**src/rtl/serial_add_pkg.sv**
```systemverilog
// Shared types for the bit-serial adder: FSM state encoding and counter sizing.
package serial_add_pkg;

    typedef enum logic [1:0] {
        ST_IDLE  = 2'd0,
        ST_SHIFT = 2'd1,
        ST_DONE  = 2'd2
    } add_state_t;

    function automatic int cnt_width(input int w);
        return (w < 2) ? 1 : $clog2(w);
    endfunction

endpackage

```
**src/rtl/fa_bit_cell.sv**
```systemverilog
// Combinational 1-bit full adder: two half-adder stages plus an OR of their carries.
module fa_bit_cell (
    input  logic x,
    input  logic y,
    input  logic z,
    output logic s,
    output logic c
);

    logic hs1;
    logic hc1;
    logic hc2;

    assign hs1 = x ^ y;
    assign hc1 = x & y;
    assign s   = hs1 ^ z;
    assign hc2 = hs1 & z;
    assign c   = hc1 | hc2;

endmodule

```
**src/rtl/serial_add_ctrl.sv**
```systemverilog
// Bit-serial adder sequencer: one shared full-adder cell, LSB first, start/busy/done handshake.
// Optional signed-overflow output enabled by defining SERIAL_ADD_OVF_EN.
module serial_add_ctrl
    import serial_add_pkg::*;
#(
    parameter int WIDTH = 8
) (
    input  logic             clk,
    input  logic             rst_n,
    input  logic             start,
    input  logic [WIDTH-1:0] a,
    input  logic [WIDTH-1:0] b,
    input  logic             cin,
    output logic             busy,
    output logic             done,
    output logic [WIDTH-1:0] sum,
    output logic             cout
`ifdef SERIAL_ADD_OVF_EN
    ,
    output logic             ovf
`endif
);

    localparam int CW = cnt_width(WIDTH);
    localparam logic [CW-1:0] LAST_CNT = CW'(WIDTH - 1);

    add_state_t       state;
    logic [WIDTH-1:0] a_sr;
    logic [WIDTH-1:0] b_sr;
    logic             carry;
    logic [CW-1:0]    cnt;
    logic             cell_s;
    logic             cell_c;

    fa_bit_cell u_cell (
        .x(a_sr[0]),
        .y(b_sr[0]),
        .z(carry),
        .s(cell_s),
        .c(cell_c)
    );

    // Sum bits enter at the MSB and shift down, so after WIDTH steps bit 0 is the first cell result.
    always_ff @(posedge clk) begin
        if (!rst_n) begin
            state <= ST_IDLE;
            busy  <= 1'b0;
            done  <= 1'b0;
            sum   <= '0;
            cout  <= 1'b0;
            a_sr  <= '0;
            b_sr  <= '0;
            carry <= 1'b0;
            cnt   <= '0;
`ifdef SERIAL_ADD_OVF_EN
            ovf   <= 1'b0;
`endif
        end else begin
            case (state)
                ST_IDLE: begin
                    if (start) begin
                        a_sr  <= a;
                        b_sr  <= b;
                        carry <= cin;
                        cnt   <= '0;
                        sum   <= '0;
                        cout  <= 1'b0;
                        busy  <= 1'b1;
`ifdef SERIAL_ADD_OVF_EN
                        ovf   <= 1'b0;
`endif
                        state <= ST_SHIFT;
                    end
                end
                ST_SHIFT: begin
                    sum   <= {cell_s, sum[WIDTH-1:1]};
                    a_sr  <= a_sr >> 1;
                    b_sr  <= b_sr >> 1;
                    carry <= cell_c;
                    cnt   <= cnt + CW'(1);
                    if (cnt == LAST_CNT) begin
                        cout  <= cell_c;
                        done  <= 1'b1;
`ifdef SERIAL_ADD_OVF_EN
                        ovf   <= (a_sr[0] == b_sr[0]) && (cell_s != a_sr[0]);
`endif
                        state <= ST_DONE;
                    end
                end
                ST_DONE: begin
                    done  <= 1'b0;
                    busy  <= 1'b0;
                    state <= ST_IDLE;
                end
                default: begin
                    done  <= 1'b0;
                    busy  <= 1'b0;
                    state <= ST_IDLE;
                end
            endcase
        end
    end

endmodule

```
**config.mk**
```make
export PLATFORM = asap7
export DESIGN_NAME = serial_add_ctrl
export DESIGN_NICKNAME = d
export VERILOG_FILES = /design/src/rtl/serial_add_pkg.sv /design/src/rtl/fa_bit_cell.sv /design/src/rtl/serial_add_ctrl.sv
export SDC_FILE = /design/constraint.sdc
export NUM_CORES = 1
export LEC_CHECK = 0
export BUFFER_PORTS_ARGS = -buffer_cell BUFx2_ASAP7_75t_R
export CAP_MARGIN = 20
export CORE_ASPECT_RATIO = 1.4
export CORE_UTILIZATION = 56
export CORNER = TC
export CTS_CLUSTER_SIZE = 40
export DETAILED_ROUTE_END_ITERATION = 10
export PLACE_DENSITY_LB_ADDON = 0.05
export SKIP_LAST_GASP = 1
export SLEW_MARGIN = 20
export SYNTH_ARGS = -nofsm -noshare
export SYNTH_HDL_FRONTEND = slang
export SYNTH_SLANG_ARGS = --single-unit
```
**constraint.sdc**
```tcl
# times in ps, capacitances in fF
create_clock -name clk -period 230 [get_ports clk]
set_input_delay 23 -clock clk [delete_from_list [all_inputs] [get_ports clk]]
set_output_delay 23 -clock clk [all_outputs]
set_load 1 [all_outputs]
```
**asap7_excerpts/config.mk**
```make
# Some lines of asap7/config.mk
# The design's config.mk overrides what is set with ?=.
export DONT_USE_CELLS          = *x1p*_ASAP7* *xp*_ASAP7*
export DONT_USE_CELLS          += SDF* ICG*
export IO_PLACER_H             ?= M4
export IO_PLACER_V             ?= M5
export MIN_ROUTING_LAYER       ?= M2
export MIN_CLK_ROUTING_LAYER   ?= M4
export MAX_ROUTING_LAYER       ?= M7
```
**asap7_excerpts/tech.lef**
```lef
# Some lines of asap7/lef/asap7_tech_1x_201209.lef
LAYER M1
  TYPE ROUTING ;
  DIRECTION VERTICAL ;
  PITCH 0.036 ;
  WIDTH 0.018 ;
END M1
LAYER M2
  TYPE ROUTING ;
  DIRECTION HORIZONTAL ;
  WIDTH 0.018 ;
  PITCH 0.045 0.036 ;
END M2
LAYER M3
  TYPE ROUTING ;
  DIRECTION VERTICAL ;
  PITCH 0.036 ;
  WIDTH 0.018 ;
END M3
LAYER M4
  TYPE ROUTING ;
  DIRECTION HORIZONTAL ;
  PITCH 0.048 ;
  WIDTH 0.024 ;
END M4
LAYER M5
  TYPE ROUTING ;
  DIRECTION VERTICAL ;
  PITCH 0.048 ;
  WIDTH 0.024 ;
END M5
LAYER M6
  TYPE ROUTING ;
  DIRECTION HORIZONTAL ;
  PITCH 0.064 ;
  WIDTH 0.032 ;
END M6
LAYER M7
  TYPE ROUTING ;
  DIRECTION VERTICAL ;
  PITCH 0.064 ;
  WIDTH 0.032 ;
  TYPE ROUTING ;
  DIRECTION VERTICAL ;
END M7
# Some lines of asap7/lef/asap7sc7p5t_28_R_1x_220121a.lef
SITE asap7sc7p5t
  CLASS CORE ;
  SIZE 0.054 BY 0.270 ;
END asap7sc7p5t
```
**asap7_excerpts/setRC.tcl**
```tcl
# Some lines of asap7/setRC.tcl
# kohm/um and fF/um, for estimates until the routed wires are extracted.
set_layer_rc -layer M2 -resistance 4.62311E-02 -capacitance 1.84542E-01
set_layer_rc -layer M3 -resistance 3.63251E-02 -capacitance 1.53955E-01
set_layer_rc -layer M4 -resistance 2.03083E-02 -capacitance 1.89434E-01
set_layer_rc -layer M5 -resistance 1.93005E-02 -capacitance 1.71593E-01
set_layer_rc -layer M6 -resistance 1.18619E-02 -capacitance 1.76146E-01
set_layer_rc -layer M7 -resistance 1.25311E-02 -capacitance 1.47030E-01
set_wire_rc -signal -resistance 3.23151E-02 -capacitance 1.73323E-01
set_wire_rc -clock -resistance 5.13971E-02 -capacitance 1.44549E-01
```
**asap7_excerpts/cells.lib**
```liberty
/* Excerpt of the cell library that the flow read, with its values unchanged. Cells: for some kinds
   of gate, the type with the most total area after synthesis of run 1. Some cells of the worst
   setup path after synthesis of run 1 are included. Delay tables are given for some arcs of that
   path. Further tables are examples, with their first few index points only. All files have the
   units and conditions of the first. Other cells, attributes and tables are omitted. */
/* asap7/lib/NLDM/asap7sc7p5t_INVBUF_RVT_TT_nldm_220122.lib.gz */
library (asap7sc7p5t_INVBUF_RVT_TT_nldm_211120) {
  delay_model : table_lookup;
  capacitive_load_unit (1,ff);
  leakage_power_unit : "1pW";
  time_unit : "1ps";
  voltage_unit : "1V";
  nom_temperature : 25;
  nom_voltage : 0.7;
  operating_conditions (PVT_0P7V_25C) {
    process : 1;
    temperature : 25;
    voltage : 0.7;
  }
  lu_table_template (delay_template_7x7_x1) {
    variable_1 : input_net_transition;
    variable_2 : total_output_net_capacitance;
  }
  cell (BUFx12f_ASAP7_75t_R) {
    area : 0.26244;
    pin (Y) {
      direction : output;
      function : "A";
      timing () {
        related_pin : "A";
        timing_sense : positive_unate;
        timing_type : combinational;
        cell_fall (delay_template_7x7_x1) {
          index_1 ("5, 10, 20, 40, 80, 160, 320");
          index_2 ("5.76, 11.52, 23.04, 46.08, 92.16, 184.32, 368.64");
          values ( \
            "16.2531, 18.6136, 22.5512, 29.5339, 42.7988, 68.9533, 121.104", \
            "18.1214, 20.4883, 24.4453, 31.4325, 44.7167, 70.8636, 122.995", \
            "21.6225, 23.9807, 27.9103, 34.9016, 48.1752, 74.3416, 126.496", \
            "27.5888, 30.0249, 34.0631, 41.1239, 54.4568, 80.5981, 132.747", \
            "35.7581, 38.3931, 42.6129, 49.87, 63.2443, 89.4197, 141.538", \
            "46.9161, 49.8208, 54.4359, 61.9201, 75.4442, 101.596, 153.748", \
            "62.2664, 65.6266, 70.7808, 78.7848, 92.6449, 118.666, 170.649" \
          );
        }
      }
    }
    pin (A) {
      direction : input;
      capacitance : 2.34288;
      rise_capacitance : 2.34288;
      fall_capacitance : 2.34141;
    }
  }
  cell (INVx4_ASAP7_75t_R) {
    area : 0.08748;
    pin (Y) {
      direction : output;
      function : "!A";
      timing () {
        related_pin : "A";
        timing_sense : negative_unate;
        timing_type : combinational;
        cell_fall (delay_template_7x7_x1) {
          index_1 ("5, 10, 20, 40, 80, 160, 320");
          index_2 ("2.88, 5.76, 11.52, 23.04, 46.08, 92.16, 184.32");
          values ( \
            "5.77387, 8.1719, 12.8876, 22.3056, 41.0858, 78.6737, 153.832", \
            "7.3937, 9.92727, 14.6436, 24.0479, 42.7903, 80.4096, 155.504", \
            "9.68742, 13.0611, 18.2537, 27.7135, 46.4989, 84.037, 159.265", \
            "12.6876, 17.405, 24.3913, 34.9901, 53.5655, 91.2315, 166.59", \
            "16.5167, 23.0462, 32.7445, 46.9008, 68.0923, 105.41, 180.271", \
            "21.3209, 30.2569, 43.6063, 62.9161, 92.1205, 134.655, 209.699", \
            "26.8802, 39.1896, 57.7266, 84.6504, 124.323, 182.389, 268.219" \
          );
        }
      }
    }
    pin (A) {
      direction : input;
      capacitance : 2.33645;
      rise_capacitance : 2.3361;
      fall_capacitance : 2.33645;
    }
  }
}
/* asap7/lib/NLDM/asap7sc7p5t_OA_RVT_TT_nldm_211120.lib.gz */
library (asap7sc7p5t_OA_RVT_TT_nldm_211120) {
  lu_table_template (delay_template_7x7_x1) {
    variable_1 : input_net_transition;
    variable_2 : total_output_net_capacitance;
  }
  cell (OA21x2_ASAP7_75t_R) {
    area : 0.10206;
    leakage_power () {
      value : 177.822;
    }
    pin (Y) {
      direction : output;
      function : "(A1 * B) + (A2 * B)";
      timing () {
        related_pin : "A1";
        timing_sense : positive_unate;
        timing_type : combinational;
        cell_fall (delay_template_7x7_x1) {
          index_1 ("5, 10, 20, 40, 80, 160, 320");
          index_2 ("1.44, 2.88, 5.76, 11.52, 23.04, 46.08, 92.16");
          values ( \
            "23.8591, 27.3456, 33.0815, 43.1277, 62.1637, 99.7438, 174.61", \
            "25.1168, 28.5936, 34.3381, 44.4101, 63.4601, 101.034, 175.903", \
            "27.6404, 31.1131, 36.8611, 46.9376, 66.0017, 103.549, 178.44", \
            "32.2388, 35.7356, 41.5246, 51.5884, 70.4543, 108.009, 182.874", \
            "39.1001, 42.8197, 48.804, 59.0562, 78.017, 115.582, 190.418", \
            "49.133, 53.105, 59.41, 69.9982, 89.3092, 126.96, 201.885", \
            "63.2581, 67.6833, 74.4906, 85.5832, 104.962, 142.539, 217.486" \
          );
        }
      }
    }
    pin (A1) {
      direction : input;
      capacitance : 0.554684;
      rise_capacitance : 0.547145;
      fall_capacitance : 0.554684;
    }
    pin (A2) {
      direction : input;
      capacitance : 0.584891;
      rise_capacitance : 0.583924;
      fall_capacitance : 0.584891;
    }
    pin (B) {
      direction : input;
      capacitance : 0.572654;
      rise_capacitance : 0.572654;
      fall_capacitance : 0.565111;
    }
  }
}
/* asap7/lib/NLDM/asap7sc7p5t_SEQ_RVT_TT_nldm_220123.lib */
library (asap7sc7p5t_SEQ_RVT_TT_nldm_220123) {
  power_lut_template (passive_power_template_7x1) {
    variable_1 : input_transition_time;
  }
  cell (DFFHQNx1_ASAP7_75t_R) {
    area : 0.2916;
    leakage_power () {
      value : 229.737;
    }
    pin (QN) {
      direction : output;
      function : "IQN";
    }
    pin (CLK) {
      direction : input;
      capacitance : 0.474736;
      rise_capacitance : 0.474467;
      fall_capacitance : 0.474736;
      internal_power () {
        when : "(!D * !QN)";
        fall_power (passive_power_template_7x1) {
          index_1 ("5, 10");
          values ( \
            "0.573837, 0.570405" \
          );
        }
      }
    }
    pin (D) {
      direction : input;
      capacitance : 0.558822;
      rise_capacitance : 0.558822;
      fall_capacitance : 0.555706;
    }
    ff (IQN,IQNN) {
      clocked_on : "CLK";
      next_state : "!D";
    }
  }
}
/* asap7/lib/NLDM/asap7sc7p5t_SIMPLE_RVT_TT_nldm_211120.lib.gz */
library (asap7sc7p5t_SIMPLE_RVT_TT_nldm_211120) {
  cell (AND2x2_ASAP7_75t_R) {
    area : 0.08748;
    leakage_power () {
      value : 149.786;
    }
    pin (Y) {
      direction : output;
      function : "(A * B)";
    }
    pin (A) {
      direction : input;
      capacitance : 0.483326;
      rise_capacitance : 0.483326;
      fall_capacitance : 0.470103;
    }
    pin (B) {
      direction : input;
      capacitance : 0.526322;
      rise_capacitance : 0.526025;
      fall_capacitance : 0.526322;
    }
  }
}
```
# Use of the excerpt's cells after synthesis of run 1
synth_cell_usage:
  columns: ["cell", "n", "total_area_um2"]
  rows:
  - ["DFFHQNx1", 33, 9.623]
  - ["AND2x2", 19, 1.662]
  - ["OA21x2", 15, 1.531]
  - ["BUFx12f", 1, 0.262]
  - ["INVx4", 1, 0.087]
  - ["other types (20)", 101, 9.637]
  - ["total", 170, 22.803]

# Slew, load and delay along the worst setup path after synthesis of run 1
# OpenSTA, ideal clock, no wires.
synth_launch:
  path_kind: "reg-to-reg"
  launch_clock_arrival_ps: 0.0
synth_path_arcs:
  columns: ["cell", "pins", "edges", "input_slew_ps", "fanout", "output_load_fF", "arc_delay_ps"]
  rows:
  - ["DFFHQNx1", "CLK to QN", "rise to rise", 0.0, 7, 6.18, 73.0]
  - ["INVx4", "A to Y", "rise to fall", 64.3, 7, 5.14, 19.6]
  - ["OA21x2", "A1 to Y", "fall to fall", 22.3, 1, 1.20, 27.6]
  - ["BUFx6f", "A to Y", "fall to fall", 10.6, 7, 6.46, 20.6]
  - ["BUFx12f", "A to Y", "fall to fall", 12.0, 10, 12.37, 21.5]
  - ["OAI21x1", "B to Y", "fall to rise", 12.8, 1, 0.52, 7.8]
  - ["OA211x2", "A2 to Y", "rise to rise", 17.7, 1, 0.56, 26.8]
synth_path_end:
  arrival_ps: 196.8
  t_required_ps: 209.9
  path_slack_ps: 13.1

==> metrics.cfg, run 1 <==
[timing]
maxClockFrequency_mhz=4580
final.min_clock_period_ps=218
timing_hold_violations_final=0
fin_setup_tns_ps=0
final_min_period_over_clock_period_pct=95.0
final-setup-viol-count=0
rsz0062_at_grt=no
worst_slew_pin_tran_ps=99.4
slew-limit-headroom_pct=68.9
slew_viol_final=0
clock_skew_ps=4.36

[finish]
net_total_in_the_final_layout=224
total_of_fill_cells_in_the_finished_design=216
final_layout_size_suffix_gt1_share_pct=44.6
num_antenna_cells=0
final_cell_count_no_fill=258
areaGrowthSynthToFinish_pct=19.5

[detailed_routing]
m4_wirelength_um=29
m2_wire_length_um=140
route.detailed.drc=0
vias=1557
vias_per_cell=6.03
postRouteAntennaNets=0
total_wire_length_um=385
m3_wirelength_um=194
avgRoutedWirePerCell_um=1.49
dr.first_iter.drc_count=22
drt_first_pass_iters=2

[yosys]
synth-compound-area-share_pct=28.8
post_synthesis_share_of_cell_area_spent_on_xor_and_xnor_gates_pct=0
sequential_area_share_after_synthesis_pct=42.2
simple_gate_share_of_the_synthesized_area_pct=18.1
synthesis.area_per_instance_um2=0.134
postSynthRegisterBits=33
synth.lib_cells_used.distinct=25
yosys.area_share.adder_pct=0.895
synth_fp_nets=191
synthesis.instances=170
synth-warning-count=1
largest_family_of_logic_cells_by_synthesized_area=compound AO/OA/AOI/OAI gates
synth.cell_area_um2=22.8

[setup_path]
timing.setup.critical_path_class=reg2reg
critical_path.startpoint_type=flip-flop
critical_path_required_ps=269
worstPathMaxFanout=11
crit_path_end_kind=flip-flop
worst-endpoint-arrival_ps=258

[cts]
holdBufCountCts=0
clockBufferDepth=2
cts_resized=0
clock-sinks=33
tritoncts_clock_tree=done
cts-buffers-inserted=5
cts_setup_buffers=0
worst_skew_pair_latency_ps=52
cts.clk_slew.worst_paths_ps=34
htree_num_levels=2
cts-root-buf=BUFx2_ASAP7_75t_R

[floorplanning]
placeable_core_region_um2=39.0
num_io_pins=31
placementRows=27
die-height_um=9.55
dieArea_um2=70.6
die_width_um=7.39
floorplan.initialDensity_pct=58.5

[placed_design]
port_buffers=30
post-dp-hpwl_um=292
place.detailed.instances=250
routabilityCongestion=0.523

[grt]
first_pass_grt_wire_length_um=653
grt_usage_pct=7.33
grt_remaining_overflow=0
number_of_global_route_vias_before_repair=1533
pin_count_of_the_biggest_net_entering_global_routing=28

[power]
p_total_mw=0.410
p_sw_share_pct=23.6
share_comb_of_total_power_pct=15.1
sequential_cell_fraction_of_total_power_pct=45.6
p_sw_mw=0.0967
power.density_cell_area_nw_per_um2=15000
power_report.internal_total_mw=0.313
clkPwrFrac_pct=39.4
vdd.ir_drop.worst_mv=11.5
cellLeakagePower_nw=23.0

[worst_hold_path]
type_of_the_most_critical_hold_path=in2reg

[run]
cap_viol_max_count=0

[status]
run_status=complete, no violations

==> worst max-delay path, cell delays in order (launching register included) <==
cell                  delay [ps]
DFFHQNx1_ASAP7_75t_R          60
INVx1_ASAP7_75t_R             17
AO21x1_ASAP7_75t_R            49
BUFx6f_ASAP7_75t_R            37
NAND2x1_ASAP7_75t_R           13
OA211x2_ASAP7_75t_R           28
==> cells in the final DEF (no fill, tap or decap), types with 2 or more instances in the layout <==
cell                   n
OA211x2_ASAP7_75t_R   10
OAI22x1_ASAP7_75t_R    8
AND2x2_ASAP7_75t_R    19
OAI21x1_ASAP7_75t_R   11
OA21x2_ASAP7_75t_R    15
AND3x1_ASAP7_75t_R     7
AO32x1_ASAP7_75t_R     3
OR3x1_ASAP7_75t_R      2
AO21x1_ASAP7_75t_R     8
BUFx2_ASAP7_75t_R     35
BUFx3_ASAP7_75t_R      3
NAND2x1_ASAP7_75t_R   12
INVx1_ASAP7_75t_R     22
BUFx10_ASAP7_75t_R     2
AO22x1_ASAP7_75t_R     2
DFFHQNx1_ASAP7_75t_R  33
NOR2x1_ASAP7_75t_R     2
BUFx6f_ASAP7_75t_R     3
NAND2x2_ASAP7_75t_R    2
==> path summary, 6_finish.rpt <==
kind	start	endpoint	slack, ps	cells past startpoint
max	state[1]$_SDFFE_PN0P_	b_sr[5]$_SDFFE_PN0P_	12	5
min	a[7]	a_sr[7]$_SDFFE_PN0P_	4	3
max reg2reg	state[1]$_SDFFE_PN0P_	b_sr[5]$_SDFFE_PN0P_	12	5
min reg2reg	sum[0]$_SDFFE_PN0P_	sum[0]$_SDFFE_PN0P_	53	1
==> per-layer routing <==
layer,part of all wire (%),track usage [%]
M5,5.2,3.17
M4,7.5,3.35
M6,0,0
M3,50,15.1
M7,0,0
M2,36,14.1
==> logic make-up after synthesis <==
group / after synthesis
compound gates: 58
flops: 33
buf+inv: 33
simple gates: 45
fa+ha+maj: 1
==> power groups by stage <==
stage | Clock, mW | Sequential (mW) | Combinational, mW
after floorplan | 0 | 0.193 | 0.0525
after global routing | 0.166 | 0.187 | 0.0646
after detailed placement | 0 | 0.194 | 0.0617
after global placement | 0 | 0.194 | 0.0606
final | 0.161 | 0.187 | 0.0616
after CTS | 0.162 | 0.187 | 0.0618
==> sequential cells by signal, indices dropped and copies added (netlist names), 2 cells and up <==
| name | cells |
|---|---|
| a_sr | 8 |
| b_sr | 8 |
| cnt | 3 |
| state | 2 |
| sum | 8 |
==> cell usage after synthesis <==
cell type,instances,area share [%]
NOR2x1_ASAP7_75t_R,2,0.77
INVx4_ASAP7_75t_R,1,0.38
NAND2x2_ASAP7_75t_R,2,1.3
AO22x1_ASAP7_75t_R,2,1.2
BUFx5_ASAP7_75t_R,1,0.51
BUFx4f_ASAP7_75t_R,2,1.0
OA211x2_ASAP7_75t_R,10,5.1
FAx1_ASAP7_75t_R,1,0.90
BUFx2_ASAP7_75t_R,4,1.3
AO21x1_ASAP7_75t_R,8,3.1
AND3x1_ASAP7_75t_R,7,2.7
OR3x1_ASAP7_75t_R,2,0.77
AND2x2_ASAP7_75t_R,19,7.3
BUFx12f_ASAP7_75t_R,1,1.2
BUFx6f_ASAP7_75t_R,1,0.64
NAND2x1_ASAP7_75t_R,12,4.6
BUFx8_ASAP7_75t_R,1,0.77
AOI21x1_ASAP7_75t_R,1,0.51
AO32x1_ASAP7_75t_R,3,1.5
OAI22x1_ASAP7_75t_R,8,5.1
OAI21x1_ASAP7_75t_R,11,5.6
DFFHQNx1_ASAP7_75t_R,33,42
OA21x2_ASAP7_75t_R,15,6.7
NOR3x1_ASAP7_75t_R,1,0.70
INVx1_ASAP7_75t_R,22,4.2
==> metrics by stage <==
stage          worst slack (ps)  instance area [µm²]  utilization, %  hold WS (ps)
4_1_cts                    12.3                 27.3            69.9          4.03
3_3_place_gp               17.7                 26.0            66.8          52.8
3_5_place_dp               14.6                 26.0            66.8          52.9
5_1_grt                    2.98                 27.3            69.9          2.56
2_1_floorplan              13.1                 22.8               -          45.1
6_report                   11.6                 27.3            69.9          3.80
==> cell type report <==
cell class                 count  area [µm²]  area share, %
clock buffer                   8        1.21           4.44
inverter                      23        1.05           3.85
multi-input combinational    104        10.9           40.0
sequential                    33        9.62           35.3
tap                           54        1.57           5.78
timing repair buffer          36        2.89           10.6
Note: power is estimated with default switching activity, not from simulation.
==> run 2, diff against run 1 <==
PLACE_DENSITY = 0.8   (was default)
PLACE_DENSITY_LB_ADDON = default   (was 0.05)
==> run 2 against run 1 <==
Fmax fell by 2.4%. Non-clock buffer count rose by 5. Setup slack got worse by 5.4 ps. Combinational power rose by 4.2%. Sequential share of layout area rose by 0.21 points. Final area fell by 0.59%. Critical path depth did not move. First-iteration DRC count rose to 2.8 times the previous value. Sequential cell count did not move. Final cell count rose by 1.6%. Critical path type unchanged.
==> metrics.cfg, run 2 (synthesis gave the netlist of run 1 again) <==
[setup_path]
cp-startpoint=state[0]$_SDFFE_PN0P_
worst-r2r-setup-slack_ps=6  ; -5 ps
worst_r2r_path_depth=5  ; unchanged
critical_path.startpoint_type=flip-flop
critical_path_required_ps=269  ; about the same
r2r_end=b_sr[4]$_SDFFE_PN0P_
worstPathMaxFanout=11  ; unchanged
worstPathCellList=INVx4 -> OA21x2 -> BUFx6f -> OAI21x1 -> OA211x2
crit_path_end_kind=flip-flop
timing.setup.critical_path_class=reg2reg
rr_startpoint=state[0]$_SDFFE_PN0P_
worst-endpoint-arrival_ps=262  ; +5 ps
cp_slowest_cell=DFFHQNx1_ASAP7_75t_R
critical_path.max_stage_delay_ps=71  ; +12 ps
worst_setup_path_endpoint=b_sr[4]$_SDFFE_PN0P_

[timing]
final.min_clock_period_ps=224  ; +5.37 ps
rsz0062_at_grt=no
whs_ps=8.23  ; +4.43 ps
final-setup-viol-count=0  ; unchanged
final_critical_path_setup_slack_ps=6.19  ; -5.37 ps
maxClockFrequency_mhz=4470  ; -2.4%
timing_hold_violations_final=0  ; unchanged
fin_setup_tns_ps=0  ; unchanged
slew-limit-headroom_pct=68.7  ; -0.23 points
slew_viol_final=0  ; unchanged
worst_slew_pin_tran_ps=100  ; +0.740 ps
clock_skew_ps=4.60  ; +0.232 ps
final_min_period_over_clock_period_pct=97.3  ; +2.3 points

[detailed_routing]
drt_first_pass_iters=2  ; unchanged
vias=1537  ; -1.3%
postRouteAntennaNets=0  ; unchanged
total_wire_length_um=408  ; +6.0%
dr.first_iter.drc_count=62  ; +180%
vias_per_cell=5.87  ; -2.8%
avgRoutedWirePerCell_um=1.56  ; +4.4%
route.detailed.drc=0  ; unchanged

[power]
p_total_mw=0.339  ; -17%
vdd.ir_drop.worst_mv=6.03  ; -48%
power.density_cell_area_nw_per_um2=12500  ; -17%
cellLeakagePower_nw=22.7  ; -1.3%

[floorplanning]
num_io_pins=31  ; unchanged
floorplan.initialDensity_pct=58.5  ; unchanged
die_width_um=7.39  ; unchanged
die-height_um=9.55  ; unchanged
placementRows=27  ; unchanged
placeable_core_region_um2=39.0  ; unchanged
dieArea_um2=70.6  ; unchanged

[cts]
holdBufCountCts=0  ; unchanged
cts-buffers-inserted=5  ; unchanged
htree_num_levels=2  ; unchanged
clock-sinks=33  ; unchanged
tritoncts_clock_tree=done
cts.clk_slew.worst_paths_ps=28  ; -6 ps
clockBufferDepth=2  ; unchanged
worst_skew_pair_latency_ps=52  ; about the same
cts-root-buf=BUFx2_ASAP7_75t_R

[finish]
biggestRegsByFlops=a_sr: 8 flops, b_sr: 8 flops, sum: 8 flops
final_layout_size_suffix_gt1_share_pct=46.2  ; +1.5 points
net_total_in_the_final_layout=229  ; +2.2%
num_antenna_cells=0  ; unchanged
areaGrowthSynthToFinish_pct=18.8
final_cell_count_no_fill=262  ; +1.6%
total_of_fill_cells_in_the_finished_design=227  ; +5.1%
final_cell_mix=BUFx2_ASAP7_75t_R, DFFHQNx1_ASAP7_75t_R, INVx1_ASAP7_75t_R
utilization_pct=69.5  ; -0.41 points
leading_cell_type_in_the_layout_fill_and_taps_excluded=BUFx2_ASAP7_75t_R
postLayoutCellArea_um2=27.1  ; -0.59%

[placed_design]
dpl_worst_slack_ps=7.65  ; -6.98 ps
routabilityCongestion=0.508  ; -2.8%
post-dp-hpwl_um=322  ; +10%
port_buffers=30  ; unchanged
place.detailed.instances=253  ; +1.2%
dpl_cell_area_um2=26.3  ; +1.0%

[grt]
grt_remaining_overflow=0  ; unchanged
first_pass_grt_wire_length_um=675  ; +3.4%
pin_count_of_the_biggest_net_entering_global_routing=28  ; unchanged
number_of_global_route_vias_before_repair=1587  ; +3.5%
grt_usage_pct=7.76  ; +0.43 points

[status]
run_status=complete, no violations

[worst_hold_path]
whs_path_depth=3  ; unchanged
type_of_the_most_critical_hold_path=in2reg

[run]
cap_viol_max_count=0  ; unchanged

[run 2: cell types whose count changed in the layout (fill, tap and decap cells not counted), sizes merged]
cell,before,now
BUF,44,48
[run 2: layer usage]
layer | GRT usage, % | vias to the layer above | wire (µm)
M5 | 3.59 | 0 | 19
M7 | 0 | - | 0
M6 | 0 | 0 | 0
M3 | 16.7 | 67 | 218
M2 | 13.6 | 804 | 136
M1 | - | 643 | -
M4 | 3.66 | 23 | 33
[run 2: worst min-delay path by stage]
| stage | from | slack (ps) | endpoint |
|---|---|---|---|
| 3_3_place_gp | sum[0]$_SDFFE_PN0P_ | 53 | sum[0]$_SDFFE_PN0P_ |
| 2_1_floorplan | start | 45 | busy$_SDFFE_PN0P_ |
| 5_1_grt | b[0] | 5 | b_sr[0]$_SDFFE_PN0P_ |
| 3_5_place_dp | sum[0]$_SDFFE_PN0P_ | 53 | sum[0]$_SDFFE_PN0P_ |
| 6_report | b[7] | 8 | b_sr[7]$_SDFFE_PN0P_ |
| 4_1_cts | b[7] | 7 | b_sr[7]$_SDFFE_PN0P_ |
[run 2: worst max-delay path: cells and delay by family, from the launching register on]
| kind | cells | cell delay, ps |
|---|---|---|
| flops | 1 | 71 |
| buf+inv | 2 | 51 |
| compound gates | 3 | 85 |
[run 2: layout make-up]
type | instances | area, µm² | share of cell area [%]
Timing Repair Buffer | 41 | 3.32 | 12.3
Sequential cell | 33 | 9.62 | 35.5
Tap cell | 54 | 1.57 | 5.81
Clock buffer | 7 | 0.554 | 2.05
Inverter | 23 | 1.05 | 3.88
Multi-Input combinational cell | 104 | 11.0 | 40.5
[run 2: repair_timing]
action                                  CTS  global route
endpoints found under the hold margin     0             0
endpoints found under the setup margin    0             4
resized for setup                         0             1
setup buffers                             0             2
[run 2: where the power goes]
group / total, mW / switching [mW] / internal, mW / leakage, nW
combinational: 0.0642 / 0.0309 / 0.0333 / 14.7
sequential: 0.187 / 0.00691 / 0.180 / 7.38
clock: 0.0884 / 0.0542 / 0.0342 / 0.546
